$ cat src/rtl/ldpcenc_cu_v2_if.sv
// Stream interface for the LDPC encoder controller.
//   Input side : vld_in, sop_in, mode_in, data_in go from the source to the controller.
//                rdy_in goes from the controller to the source.
//   Output side: rdy_out goes from the sink to the controller.
//                vld_out, sop_out, eop_out go from the controller to the sink.
// The master modport is the environment (source plus sink). The slave modport is the controller.
interface ldpcenc_cu_v2_if #(
  parameter int DW = 27
);
  logic          vld_in;
  logic          sop_in;
  logic [3:0]    mode_in;
  logic [DW-1:0] data_in;
  logic          rdy_in;
  logic          rdy_out;
  logic          vld_out;
  logic          sop_out;
  logic          eop_out;

  modport master (
    output vld_in, sop_in, mode_in, data_in, rdy_out,
    input  rdy_in, vld_out, sop_out, eop_out
  );

  modport slave (
    input  vld_in, sop_in, mode_in, data_in, rdy_out,
    output rdy_in, vld_out, sop_out, eop_out
  );
endinterface

$ cat src/rtl/ldpcenc_cu_v2.sv
// Controller unit for the Wi-Fi LDPC encoder, second generation.
// It sequences one codeword at a time through four states:
//   IDLE : waits for a start-of-packet beat
//   MSG  : accepts the message beats
//   WAIT : one turnaround cycle
//   PRT  : issues the parity beats; rdy_out can stall this phase
// Ports:
//   clk, srst    : clock and synchronous active-high reset
//   bus (slave)  : input and output stream handshake (see ldpcenc_cu_v2_if)
//   state        : current FSM state (IDLE=0, MSG=1, WAIT=2, PRT=3)
//   mode         : mode latched at sop
//   cnt_vld_max  : latched mode[3:2] (beats per symbol minus 1)
//   cnt_sym      : symbol counter for the datapath
//   cnt_vld      : beat-within-symbol counter for the datapath
//   clr_acc      : accumulator clear, one cycle after the sop beat is accepted
//   vld          : registered valid of an accepted beat
//   data_r1..3   : three-stage input data pipeline
//   err_mode     : one-cycle pulse, sop carried an illegal mode
//   err_sop      : one-cycle pulse, sop arrived inside the message phase
//   pkt_cnt      : count of completed packets, wraps around
module ldpcenc_cu_v2 #(
  parameter int DW     = 27,
  parameter int NB_MAX = 3,
  parameter int PCW    = 16
) (
  input  logic                clk,
  input  logic                srst,
  ldpcenc_cu_v2_if.slave      bus,
  output logic [1:0]          state,
  output logic [3:0]          mode,
  output logic [4:0]          cnt_sym,
  output logic [1:0]          cnt_vld,
  output logic [1:0]          cnt_vld_max,
  output logic                clr_acc,
  output logic                vld,
  output logic [DW-1:0]       data_r1,
  output logic [DW-1:0]       data_r2,
  output logic [DW-1:0]       data_r3,
  output logic                err_mode,
  output logic                err_sop,
  output logic [PCW-1:0]      pkt_cnt
);

  typedef enum logic [1:0] {
    IDLE = 2'd0,
    MSG  = 2'd1,
    WAIT = 2'd2,
    PRT  = 2'd3
  } state_t;

  localparam logic [2:0] NB_MAX_W = 3'(NB_MAX);

  state_t     cur, nxt;
  logic [4:0] msg_len, prt_len;
  logic       vld_out_r, sop_out_r, eop_out_r;

  // Index of the last message symbol for each rate. The parity length
  // makes the codeword 24 symbols long in total (indices 0..23).
  function automatic logic [4:0] msg_len_of(input logic [1:0] rate);
    case (rate)
      2'd0:    return 5'd11;
      2'd1:    return 5'd15;
      2'd2:    return 5'd17;
      default: return 5'd19;
    endcase
  endfunction

  logic       rdy_int, accept, mode_ok, start, bad_mode, msg_beat, issue;
  logic       advance, sym_end, msg_last, prt_last;
  logic [1:0] vld_max_eff;

  always_comb begin
    rdy_int  = (cur == IDLE) || (cur == MSG);
    accept   = bus.vld_in && rdy_int;
    mode_ok  = {1'b0, bus.mode_in[3:2]} < NB_MAX_W;
    start    = (cur == IDLE) && accept && bus.sop_in && mode_ok;
    bad_mode = (cur == IDLE) && accept && bus.sop_in && !mode_ok;
    msg_beat = (cur == MSG) && accept;
    issue    = (cur == PRT) && bus.rdy_out;
    advance  = start || msg_beat || issue;
    // The sop beat is already the first message beat. It has to wrap
    // against the incoming mode because cnt_vld_max is not latched yet.
    vld_max_eff = start ? bus.mode_in[3:2] : cnt_vld_max;
    sym_end     = (cnt_vld == vld_max_eff);
    msg_last    = msg_beat && sym_end && (cnt_sym == msg_len);
    prt_last    = issue && sym_end && (cnt_sym == prt_len);
  end

  // State register
  // NOTE: sequential logic uses non-blocking assignments only. Every flop
  // then samples pre-edge values, whatever order the always blocks run in.
  always_ff @(posedge clk) begin
    if (srst) cur <= IDLE;
    else      cur <= nxt;
  end

  // Next-state logic
  // NOTE: nxt gets a default before the case statement. Without it, any path
  // that skips the assignment would infer a latch.
  always_comb begin
    nxt = cur;
    unique case (cur)
      IDLE: if (start)    nxt = MSG;
      MSG:  if (msg_last) nxt = WAIT;
      WAIT:               nxt = PRT;
      PRT:  if (prt_last) nxt = IDLE;
      default:            nxt = IDLE;
    endcase
  end

  // Configuration captured at sop. An illegal sop leaves it unchanged.
  always_ff @(posedge clk) begin
    if (srst) begin
      mode        <= '0;
      cnt_vld_max <= '0;
      msg_len     <= '0;
      prt_len     <= '0;
    end else if (start) begin
      mode        <= bus.mode_in;
      cnt_vld_max <= bus.mode_in[3:2];
      msg_len     <= msg_len_of(bus.mode_in[1:0]);
      prt_len     <= 5'd22 - msg_len_of(bus.mode_in[1:0]);
    end
  end

  // Symbol and beat counters. They return to 0 on each phase exit, so they
  // stay at 0 in IDLE and WAIT. A parity stall freezes them because issue is low.
  always_ff @(posedge clk) begin
    if (srst || msg_last || prt_last) begin
      cnt_sym <= '0;
      cnt_vld <= '0;
    end else if (advance) begin
      if (sym_end) begin
        cnt_vld <= '0;
        cnt_sym <= cnt_sym + 5'd1;
      end else begin
        cnt_vld <= cnt_vld + 2'd1;
      end
    end
  end

  // Input data pipeline. It shifts only on accepted message beats.
  // NOTE: these are plain pipeline flops, not a memory array, so they are
  // cleared by reset together with the other registered outputs.
  always_ff @(posedge clk) begin
    if (srst) begin
      data_r1 <= '0;
      data_r2 <= '0;
      data_r3 <= '0;
    end else if (start || msg_beat) begin
      data_r1 <= bus.data_in;
      data_r2 <= data_r1;
      data_r3 <= data_r2;
    end
  end

  // Control pulses, output stream flags and the packet counter
  always_ff @(posedge clk) begin
    if (srst) begin
      vld       <= 1'b0;
      clr_acc   <= 1'b0;
      sop_out_r <= 1'b0;
      vld_out_r <= 1'b0;
      eop_out_r <= 1'b0;
      err_mode  <= 1'b0;
      err_sop   <= 1'b0;
      pkt_cnt   <= '0;
    end else begin
      vld       <= start || msg_beat;
      clr_acc   <= start;
      // clr_acc is the sop beat delayed by one cycle, so this lines up
      // sop_out with the first message vld_out.
      sop_out_r <= clr_acc;
      unique case (cur)
        MSG, WAIT: vld_out_r <= vld;
        PRT:       vld_out_r <= issue;
        default:   vld_out_r <= 1'b0;
      endcase
      eop_out_r <= prt_last;
      err_mode  <= bad_mode;
      err_sop   <= msg_beat && bus.sop_in;
      if (prt_last) pkt_cnt <= pkt_cnt + PCW'(1);
    end
  end

  assign state       = cur;
  assign bus.rdy_in  = rdy_int;
  assign bus.vld_out = vld_out_r;
  assign bus.sop_out = sop_out_r;
  assign bus.eop_out = eop_out_r;

endmodule
$ cat src/flat_wrapper.sv
// flat-port wrapper written by rule: the top's interface ports become plain ports
module ldpcenc_cu_v2_flat 
#(
  parameter int DW     = 27,
  parameter int NB_MAX = 3,
  parameter int PCW    = 16
)
  (clk, srst, state, mode, cnt_sym, cnt_vld, cnt_vld_max, clr_acc, vld, data_r1, data_r2, data_r3, err_mode, err_sop, pkt_cnt, bus_vld_in, bus_sop_in, bus_mode_in, bus_data_in, bus_rdy_out, bus_rdy_in, bus_vld_out, bus_sop_out, bus_eop_out);
  ldpcenc_cu_v2_if #(.DW(DW)) bus_i ();
  input  logic clk;
  input  logic srst;
  output logic [1:0] state;
  output logic [3:0] mode;
  output logic [4:0] cnt_sym;
  output logic [1:0] cnt_vld;
  output logic [1:0] cnt_vld_max;
  output logic clr_acc;
  output logic vld;
  output logic [DW-1:0] data_r1;
  output logic [DW-1:0] data_r2;
  output logic [DW-1:0] data_r3;
  output logic err_mode;
  output logic err_sop;
  output logic [PCW-1:0] pkt_cnt;
  input wire logic [$bits(bus_i.vld_in)-1:0] bus_vld_in;
  input wire logic [$bits(bus_i.sop_in)-1:0] bus_sop_in;
  input wire logic [$bits(bus_i.mode_in)-1:0] bus_mode_in;
  input wire logic [$bits(bus_i.data_in)-1:0] bus_data_in;
  input wire logic [$bits(bus_i.rdy_out)-1:0] bus_rdy_out;
  output wire logic [$bits(bus_i.rdy_in)-1:0] bus_rdy_in;
  output wire logic [$bits(bus_i.vld_out)-1:0] bus_vld_out;
  output wire logic [$bits(bus_i.sop_out)-1:0] bus_sop_out;
  output wire logic [$bits(bus_i.eop_out)-1:0] bus_eop_out;
  assign bus_i.vld_in = bus_vld_in;
  assign bus_i.sop_in = bus_sop_in;
  assign bus_i.mode_in = bus_mode_in;
  assign bus_i.data_in = bus_data_in;
  assign bus_i.rdy_out = bus_rdy_out;
  assign bus_rdy_in = bus_i.rdy_in;
  assign bus_vld_out = bus_i.vld_out;
  assign bus_sop_out = bus_i.sop_out;
  assign bus_eop_out = bus_i.eop_out;
  ldpcenc_cu_v2 #(.DW(DW), .NB_MAX(NB_MAX), .PCW(PCW)) u_core (.clk(clk), .srst(srst), .bus(bus_i), .state(state), .mode(mode), .cnt_sym(cnt_sym), .cnt_vld(cnt_vld), .cnt_vld_max(cnt_vld_max), .clr_acc(clr_acc), .vld(vld), .data_r1(data_r1), .data_r2(data_r2), .data_r3(data_r3), .err_mode(err_mode), .err_sop(err_sop), .pkt_cnt(pkt_cnt));
endmodule
$ cat config.mk
export PLATFORM = asap7
export DESIGN_NAME = ldpcenc_cu_v2_flat
export DESIGN_NICKNAME = d
export VERILOG_FILES = /design/src/rtl/ldpcenc_cu_v2_if.sv /design/src/rtl/ldpcenc_cu_v2.sv /design/src/flat_wrapper.sv
export SDC_FILE = /design/constraint.sdc
export NUM_CORES = 1
export LEC_CHECK = 0
export ABC_AREA = 1
export CAP_MARGIN = 20
export CORE_ASPECT_RATIO = 0.8
export CORE_MARGIN = 1.2
export CORE_UTILIZATION = 30
export CORNER = TC
export CTS_CLUSTER_DIAMETER = 15
export CTS_CLUSTER_SIZE = 10
export DETAILED_ROUTE_END_ITERATION = 10
export DONT_BUFFER_PORTS = 1
export PLACE_DENSITY = 0.43
export SYNTH_ARGS = -nofsm -noshare
export SYNTH_HDL_FRONTEND = slang
export SYNTH_SLANG_ARGS = --single-unit
$ cat constraint.sdc
# times in ps, capacitances in fF
create_clock -name clk -period 550 [get_ports clk]
set_input_delay 110 -clock clk [delete_from_list [all_inputs] [get_ports clk]]
set_output_delay 110 -clock clk [all_outputs]
set_load 2 [all_outputs]
### After elaboration in Yosys (flattened, before gate mapping)

Cells that the tools add are included.
Widths: inputs -> output; s select.

* add/subtract/negate cells: 4
* $lt $le $gt $ge: 1
* equal/unequal tests: 11
* multiplexer cells: 10
* reduce and logical (&&, ||, !) cells: 23

Operator list (number)
* $add 16x1->16 const B: 1
* $pmux 5 s3: 1
* $logic_and 1x1->1: 12
* $eq 5x5->1: 2
* $mux 2: 5
* $mux 5: 2
* $pmux 2 s4: 1
* $eq 2x2->1 const B: 3
* $ne 2x1->1 const B: 3
* $add 5x1->5 const B: 1
* $logic_or 1x1->1: 5
* $sub 5x5->5 const A: 1
* $eq 2x1->1 const B: 2
* $logic_not 2->1: 2
* $reduce_and 3->1: 1
* $add 2x1->2 const B: 1
* $eq 2x2->1: 1
* $lt 2x2->1 const B: 1
* $pmux 1 s2: 1
* $reduce_and 2->1: 1
* $reduce_or 2->1: 1
* $logic_not 1->1: 1

* flip-flop bits (word level): 129
* input bits: 36
* output and inout port bits: 120
* word-level logic and storage cells: 67

### Logic depth before layout (Yosys ltp)

Gate-level depths: netlist of the first run.

* depth after elaboration: 12
* depth in mapped cells: 12
* gate-level depth less buffers: 11

### Least setup slack after synthesis of the first run

Ideal clock, no wire load.

* path type: input-to-reg
* start: input port bus_mode_in[3]
* end: register u_core.pkt_cnt[0]
* library setup time: 20.2 ps
* data arrival time: 376.4 ps
* slack: 153.4 ps
* stages: 11
* path buffers: 1
* cells stage by stage: AND2x2 > INVx1 > NAND2x2 > NOR2x2 > OAI21x1 > NAND2x2 > NAND2x2 > NOR2x2 > BUFx12f > NAND2x2 > AND3x2

* longest elaborated chain between the ends: 6

Ends and longest elaborated chain
* start, declared: RTL line flat_wrapper.sv:27 `input wire logic [$bits(bus_i.mode_in)-1:0] bus_mode_in;`
* $lt 2x2->1: RTL line ldpcenc_cu_v2.sv:75 `mode_ok = {1'b0, bus.mode_in[3:2]} < NB_MAX_W;`
* $logic_and 1x1->1: RTL line ldpcenc_cu_v2.sv:76 `start = (cur == IDLE) && accept && bus.sop_in && mode_ok;`
* $mux 2 (*): RTL line ldpcenc_cu_v2.sv:83 `vld_max_eff = start ? bus.mode_in[3:2] : cnt_vld_max;`
* $eq 2x2->1 (*): RTL line ldpcenc_cu_v2.sv:84 `sym_end = (cnt_vld == vld_max_eff);`
* $logic_and 1x1->1 (*) (2 in series): RTL line ldpcenc_cu_v2.sv:86 `prt_last = issue && sym_end && (cnt_sym == prt_len);`
* end signal, assigned: RTL line ldpcenc_cu_v2.sv:182 `if (prt_last) pkt_cnt <= pkt_cnt + PCW'(1);`
* end, declared: RTL line ldpcenc_cu_v2.sv:41 `output logic [PCW-1:0] pkt_cnt`

Mark *: on every way between the ends. The rest lies on a longest branch, timed or not.
A chain may end at the register's enable or synchronous reset.

### Worst setup path in the final report of the first run

* start: register u_core.cur[0], in the netlist u_core.state[0]
* end: register u_core.cnt_sym[2]

* longest elaborated chain between the ends: 12
* elaborated cells on any way between the ends: 21

Ends and longest elaborated chain
* start, declared: RTL line ldpcenc_cu_v2.sv:53 `state_t cur, nxt;`
* start signal, assigned: RTL line ldpcenc_cu_v2.sv:94 `else cur <= nxt;`
* $eq 2x1->1 / $logic_not 2->1 (equally long branches): RTL line ldpcenc_cu_v2.sv:73, ldpcenc_cu_v2.sv:78, ldpcenc_cu_v2.sv:76
* $logic_or 1x1->1: RTL line ldpcenc_cu_v2.sv:73 `rdy_int = (cur == IDLE) || (cur == MSG);`
* $logic_and 1x1->1: RTL line ldpcenc_cu_v2.sv:74 `accept = bus.vld_in && rdy_int;`
* $logic_and 1x1->1 (3 in series): RTL line ldpcenc_cu_v2.sv:76
* $mux 2: RTL line ldpcenc_cu_v2.sv:83
* $eq 2x2->1: RTL line ldpcenc_cu_v2.sv:84
* $logic_and 1x1->1 (2 in series): RTL line ldpcenc_cu_v2.sv:85 `msg_last = msg_beat && sym_end && (cnt_sym == msg_len);`
* $logic_or 1x1->1 (2 in series): RTL line ldpcenc_cu_v2.sv:129 `if (srst || msg_last || prt_last) begin`
* end signal, assigned: RTL line ldpcenc_cu_v2.sv:135 `cnt_sym <= cnt_sym + 5'd1;`
* end, declared: RTL line ldpcenc_cu_v2.sv:31 `output logic [4:0] cnt_sym,`

Several ways; a longest one is shown, not always the timed one.

==> impl_results.md, run 1 <==
- Antenna Nets Post-Route: 0
- Port bufs: 0
- Pins Over Slew Limit: 0
- CTS Root Cell: BUFx4
- TritonCTS buffer count: 17
- WL M4: approximately 190 um
- Clock Tree Buf Depth: 2
- Hold WC Path Type: in2reg
- Fmax achieved: ~2.4 GHz
- Non-Filler Instances: between 700 and 800
- Share of layout cells above drive strength 1: a little over two fifths
- WL M3: approximately 740 um
- Most used flip-flop cell after synthesis: DFFHQNx1
- M2 WL: ~700 um
- Slew HR: between 30% and 40%
- Post-Place Cells: around 730
- Final worst slack: 129.6 ps
- Synth top area share: around 44%
- Placer Congestion: around 0.54
- WS Path Type: reg2reg
- Num Clock Sinks: 125
- Yosys synthesis warning count: 1
- Yosys cell types: 29
- CP cell instances: NAND2x2, NOR2x2, NAND2x2, NOR2x2, OAI21x1, NAND2x2, NAND2x2, NOR2x2, INVx5, NAND3x2, AOI21x1
- Hpwl dp: between 1000 and 1500 um
- # nets final: 674
- Critical path arrival: a little under 500 ps
- TritonCTS clock tree: done
- Total track usage: between 5 and 6%
- Worst-skew pair later-pin latency: roughly 85 ps
- Final Hold Viols: 0
- Core area: 269.3 um^2
- Diode count: 0
- Drt total wl: 1753 um
- Worst r2r src: u_core.state[0]
- Status: completed
- Post-CTS Setup Bufs: 0
- Critical path launch point: u_core.state[0]
- Sequential share of the synthesized area: between 40% and 50%
- Initial Util: between 30% and 40%
- Post-layout minimum cycle time: approximately 420 ps
- Global route overflow: 0
- Endpoint class of the critical path: register
- DR DRC count: 0
- Hold path startpoint: srst
- Synthesized instance count: approximately 640
- Most used cell, CP: NAND2x2
- Least-Margin Pin Slew: between 150 and 200 ps
- Clock slew at reported path FFs: between 15 and 20 ps
- Synthesized flop and latch total: about 130
- Max FO, Critical Path: 21
- # resized after CTS: 0
- Max rail drop VDD: 2533 uV
- Most frequent cells after synthesis: OA21x2, INVx1, DFFHQNx1
- Worst path max stage delay: roughly 72 ps
- Final setup fails: 0
- Clock skew: roughly 6.2 ps
- Max Cap Violations: 0
- Worst path slowest cell: DFFHQNx1
- Worst path required time: between 600 and 700 ps
- Syn_nets: between 600 and 700
- Design Power: between 700 and 800 uW
- IO Pins: about 160
- Wire per inst: between 2 and 2.5 um
- Unrepaired setup endpoints after global routing: false
- Cell with the most instances after synthesis: OA21x2
- DRT Pass-1 Iters: 4
- Vias in the first global route: 4,739
- Cts hold-fix bufs: 0
- DR iter-0 viols: 102
- Die Width: 20.92 um
- Mean Syn Cell Area: approximately 0.13 um^2
- Fillers: approximately 1,300
- Row Count: 54
- H-tree lvl count: 4
- Die area: around 360 um^2
- Post-Syn Area: 82.28 um^2
- First-pass GRT wire length: about 2600 um
- DR vias: slightly above 5,000
- Largest net degree at the start of global routing: 83
- Static leakage: slightly above 0.08 uW
- Setup TNS: 0 ps
- Area grow syn2layout: 9.250%
- Final worst-path cycle share: about three quarters
- Setup WS pre-CTS: approximately 90 ps
- Power Dens Cells: 8516 nW/um^2
- Height of the chip: 17.21 um
- Post-synthesis async set-or-reset flop share: 0%
- Worst setup SP type: register
- Via density: 6.672
- Area contributors post-synth: DFFHQNx1, OA21x2, INVx1
- Area leader, netlist: DFFHQNx1
## critical path: cells and delay by family, from the launching register on
kind,cells,cell delay [ps]
buffers and inverters,1,34
DFF,1,72
AOI/OAI and AO/OA,2,43
and+or+nand+nor,8,243
## final cells by class
cell class	count	area, um^2	area share [%]
multi-input combinational	347	36.92	41.07
clock buffer	24	5.642	6.277
inverter	138	6.138	6.829
timing repair buffer	9	0.9040	1.006
clock inverter	8	0.6853	0.7624
tap	108	3.149	3.504
sequential	125	36.45	40.55
## final timing paths
path	depth (start not counted)	slack, ps	to
max	11	130	u_core.cnt_sym[2]
min	1	16	u_core.bus.vld_out
max reg2reg	11	130	u_core.cnt_sym[2]
min reg2reg	1	53	u_core.bus.sop_out
## per-layer routing
| metal | share of wire, % | global-route usage [%] |
|---|---|---|
| M3 | 42 | 10.32 |
| M5 | 6.8 | 2.437 |
| M6 | 0 | 0 |
| M4 | 11 | 3.934 |
| M2 | 40 | 12.62 |
| M7 | 0 | 0 |
## logic make-up (layout without fill, tap and decap cells)
group           count (synthesis)  after routing  synth area share (%)
buf+inv                       172            179                 10.83
simple gates                  105            105                 12.85
compound gates                221            221                 27.93
flops                         125            125                 44.30
xor+xnor                       21             21                 4.094
## layout by cell type (no fill, tap or decap), types with 3 or more instances in the layout
cell type	instances
BUFx24	4
AO21x1	9
INVx5	3
NAND3x1	7
INVx1	135
OA21x2	178
AND2x2	17
XOR2x2	19
OAI21x1	8
NOR2x2	3
NAND2x2	5
BUFx10	18
AND3x1	7
INVx3	6
OR3x1	7
AND4x1	3
BUFx3	7
AOI21x1	20
DFFHQNx1	125
NOR2x1	32
NAND2x1	19
## state kept, by name, indices dropped and copies added (netlist names), 2 cells and up
name,flops
u_core.cnt_vld_max,2
u_core.state,2
u_core.data_r3,27
u_core.mode,4
u_core.cnt_vld,2
u_core.data_r1,27
u_core.prt_len,4
u_core.data_r2,27
u_core.pkt_cnt,16
u_core.cnt_sym,5
u_core.msg_len,2
## per-stage QoR
step	hold WS (ps)	area [um^2]	utilization, %
after floorplan	53.20	82.27	-
after global placement	56.43	83.56	31.03
after detailed placement	56.34	83.56	31.03
after CTS	15.42	89.89	33.38
after global routing	12.45	89.89	33.38
final	16.13	89.89	33.38
## power by group
part           internal, uW  leakage, uW  switching (uW)
clock                   225      0.00944             122
combinational          45.4       0.0457            63.6
sequential              303       0.0279            7.13
Power figures use the tool's default switching activity.
==> run 2: changes to the inputs <==
- ABC_AREA: 1 -> 0
- clock period: 550 -> 413 ps (I/O delays scaled with it)
==> impl_results.md, run 2 <==
- IO Pins: 156
- Wire per inst: 2.671 um
- Via density: 7.574
- Diode count: 0
- H-tree lvl count: 4
- DRT Pass-1 Iters: 4
- Worst setup SP type: register
- Largest net degree at the start of global routing: 59
- Area grow syn2layout: 8.196%
- Total track usage: between 6 and 7%
- Yosys cell types: 31
- DR DRC count: 0
- Most used flip-flop cell after synthesis: DFFHQNx1
- Clock skew: 5.559 ps
- WS Path Type: reg2reg
- Most used cell, CP: BUFx6f
- Static leakage: ~0.081 uW
- Max FO, Critical Path: 58
- Register area: ~36 um^2
- Port bufs: 0
- Sequential share of the synthesized area: between 40 and 50%
- Pins Over Slew Limit: 0
- Core area: 267.7 um^2
- Multi-input logic area: 35.05 um^2
- Antenna Nets Post-Route: 0
- Final worst-path cycle share: around 94%
- # resized after CTS: 0
- Final Util: approximately 33%
- Clock Power Share: 43.4%
- Initial Util: 30.44%
- CP cell instances: BUFx3, INVx1, OR3x1, BUFx6f, NAND2x1, BUFx6f, OA211x2
- Post-synthesis async set-or-reset flop share: 0%
- Most frequent cells in the layout: INVx1, DFFHQNx1, OA211x2
- Comb pwr share: 15.6%
- TritonCTS clock tree: done
- Synthesized instance count: ~640
- Worst-skew pair later-pin latency: between 80 and 90 ps
- Syn_nets: 671
- Final Hold Viols: 0
- Cell with the most instances after synthesis: INVx1
- Largest registers: u_core.data_r1 x27, u_core.data_r2 x27, u_core.data_r3 x27
- Max Cap Violations: 0
- Max rail drop VDD: between 2000 and 3000 uV
- Post-layout minimum cycle time: approximately 390 ps
- Most frequent cells after synthesis: INVx1, DFFHQNx1, OA211x2
- Post-Syn Area: slightly above 80 um^2
- Area leader, netlist: DFFHQNx1
- Row Count: 54
- Height of the chip: around 17 um
- Fillers: 1,236
- Hold path cells: 2
- Critical path arrival: between 400 and 500 ps
- CTS Root Cell: BUFx4
- Final setup fails: 0
- Yosys synthesis warning count: 1
- DR iter-0 viols: 146
- Worst path max stage delay: approximately 64 ps
- Placer Congestion: roughly 0.53
- Hpwl dp: 1394 um
- Share of layout cells above drive strength 1: between 20% and 30%
- Most common library cell in the layout ignoring fill and taps: INVx1
- Switch Pwr: approximately 260 uW
- Slew HR: about 55%
- Synth top area share: about 45%
- Mean Syn Cell Area: around 0.13 um^2
- Worst path required time: between 400 and 500 ps
- Register share of total power: 41.0%
- Worst path slowest cell: DFFHQNx1
- Area contributors post-synth: DFFHQNx1, OA211x2, INVx1
- Die area: about 360 um^2
- First-pass GRT wire length: slightly below 3000 um
- Least-Margin Pin Slew: about 140 ps
- Sw Ratio: between 20 and 30%
- Hold WC Path Type: in2reg
- Synthesized flop and latch total: about 130
- Vias in the first global route: 5,040
- Clock Tree Buf Depth: 2
- TritonCTS buffer count: 17
- R2R cell count: 7
- Clock slew at reported path FFs: 16 ps
- Die Width: about 21 um
- Setup TNS: 0 ps
- Power Dens Cells: between 10,000 and 15,000 nW/um^2
- Num Clock Sinks: roughly 130
- Endpoint class of the critical path: register
- Unrepaired setup endpoints after global routing: false
- Internal: 766.1 uW
- Fmax achieved: 2.575 GHz
- Global route overflow: 0
- Drt total wl: 1979 um
- Status: completed
- Hold slack final: between 7 and 8 ps
- # nets final: about 660
- DR vias: 5,612
==> run 2: path summary, 6_finish.rpt <==
kind | from | to | slack (ps)
worst max-delay path | u_core.state[1] | u_core.data_r1[1] | 25
worst min-delay path | srst | u_core.pkt_cnt[6] | 8
worst max register to register | u_core.state[1] | u_core.data_r1[1] | 25
worst min register to register | u_core.clr_acc | u_core.bus.sop_out | 55
==> run 2: logic make-up after synthesis <==
logic type,Yosys count,synth area share [%]
AO/OA/AOI/OAI,185,25.14
buffers and inverters,181,12.24
XOR/XNOR,14,2.792
flip-flops,125,44.74
AND/OR/NAND/NOR,130,15.09
==> run 2: cell type report <==
type                            instances  share of cell area (%)
Clock buffer                           27                   6.484
Tap cell                              108                   3.573
Inverter                              130                   6.484
Clock inverter                          5                  0.4135
Multi-Input combinational cell        329                   39.76
Timing Repair Buffer                   17                   1.935
Sequential cell                       125                   41.35
==> run 2: timing repair <==
action,in CTS,in global routing
hold endpoints to repair,11,0
hold buffers,1,0
setup endpoints to repair,0,0
setup buffers,0,0
==> run 2: through the flow <==
stage / total power [uW] / cells / area, um^2 / worst slack (ps)
2_1_floorplan: 574.0 / 635 / 81.47 / 72.08
3_3_place_gp: 590.1 / 708 / 82.00 / 53.15
3_5_place_dp: 591.0 / 708 / 82.00 / 49.07
4_1_cts: 1033 / 741 / 88.15 / 63.14
5_1_grt: 1053 / 741 / 88.15 / 7.759
6_report: 1024 / 741 / 88.15 / 24.62
==> run 2: layer usage <==
layer  vias up  global-route usage (%)  wire (um)
M2        3024                   14.86        811
M6           0                       0          0
M3         362                   11.83        840
M7           -                       0          0
M4         105                   4.134        243
M5           0                   2.050         83
M1        2121                       -          -
==> run 2: worst max-delay path: cells and delay by family (launching register included) <==
kind                   cells  cell delay, ps
flip-flops                 1              64
buffers and inverters      4             123
AND/OR/NAND/NOR            2              83
AO/OA/AOI/OAI              1              42
==> run 2: power by group through the flow <==
stage | logic [uW] | clock network, uW | registers (uW)
floorplan | 145 | 0 | 429
global placement | 159 | 0 | 431
detailed placement | 160 | 0 | 431
CTS | 162 | 451 | 420
global route | 169 | 463 | 421
finish | 160 | 445 | 420
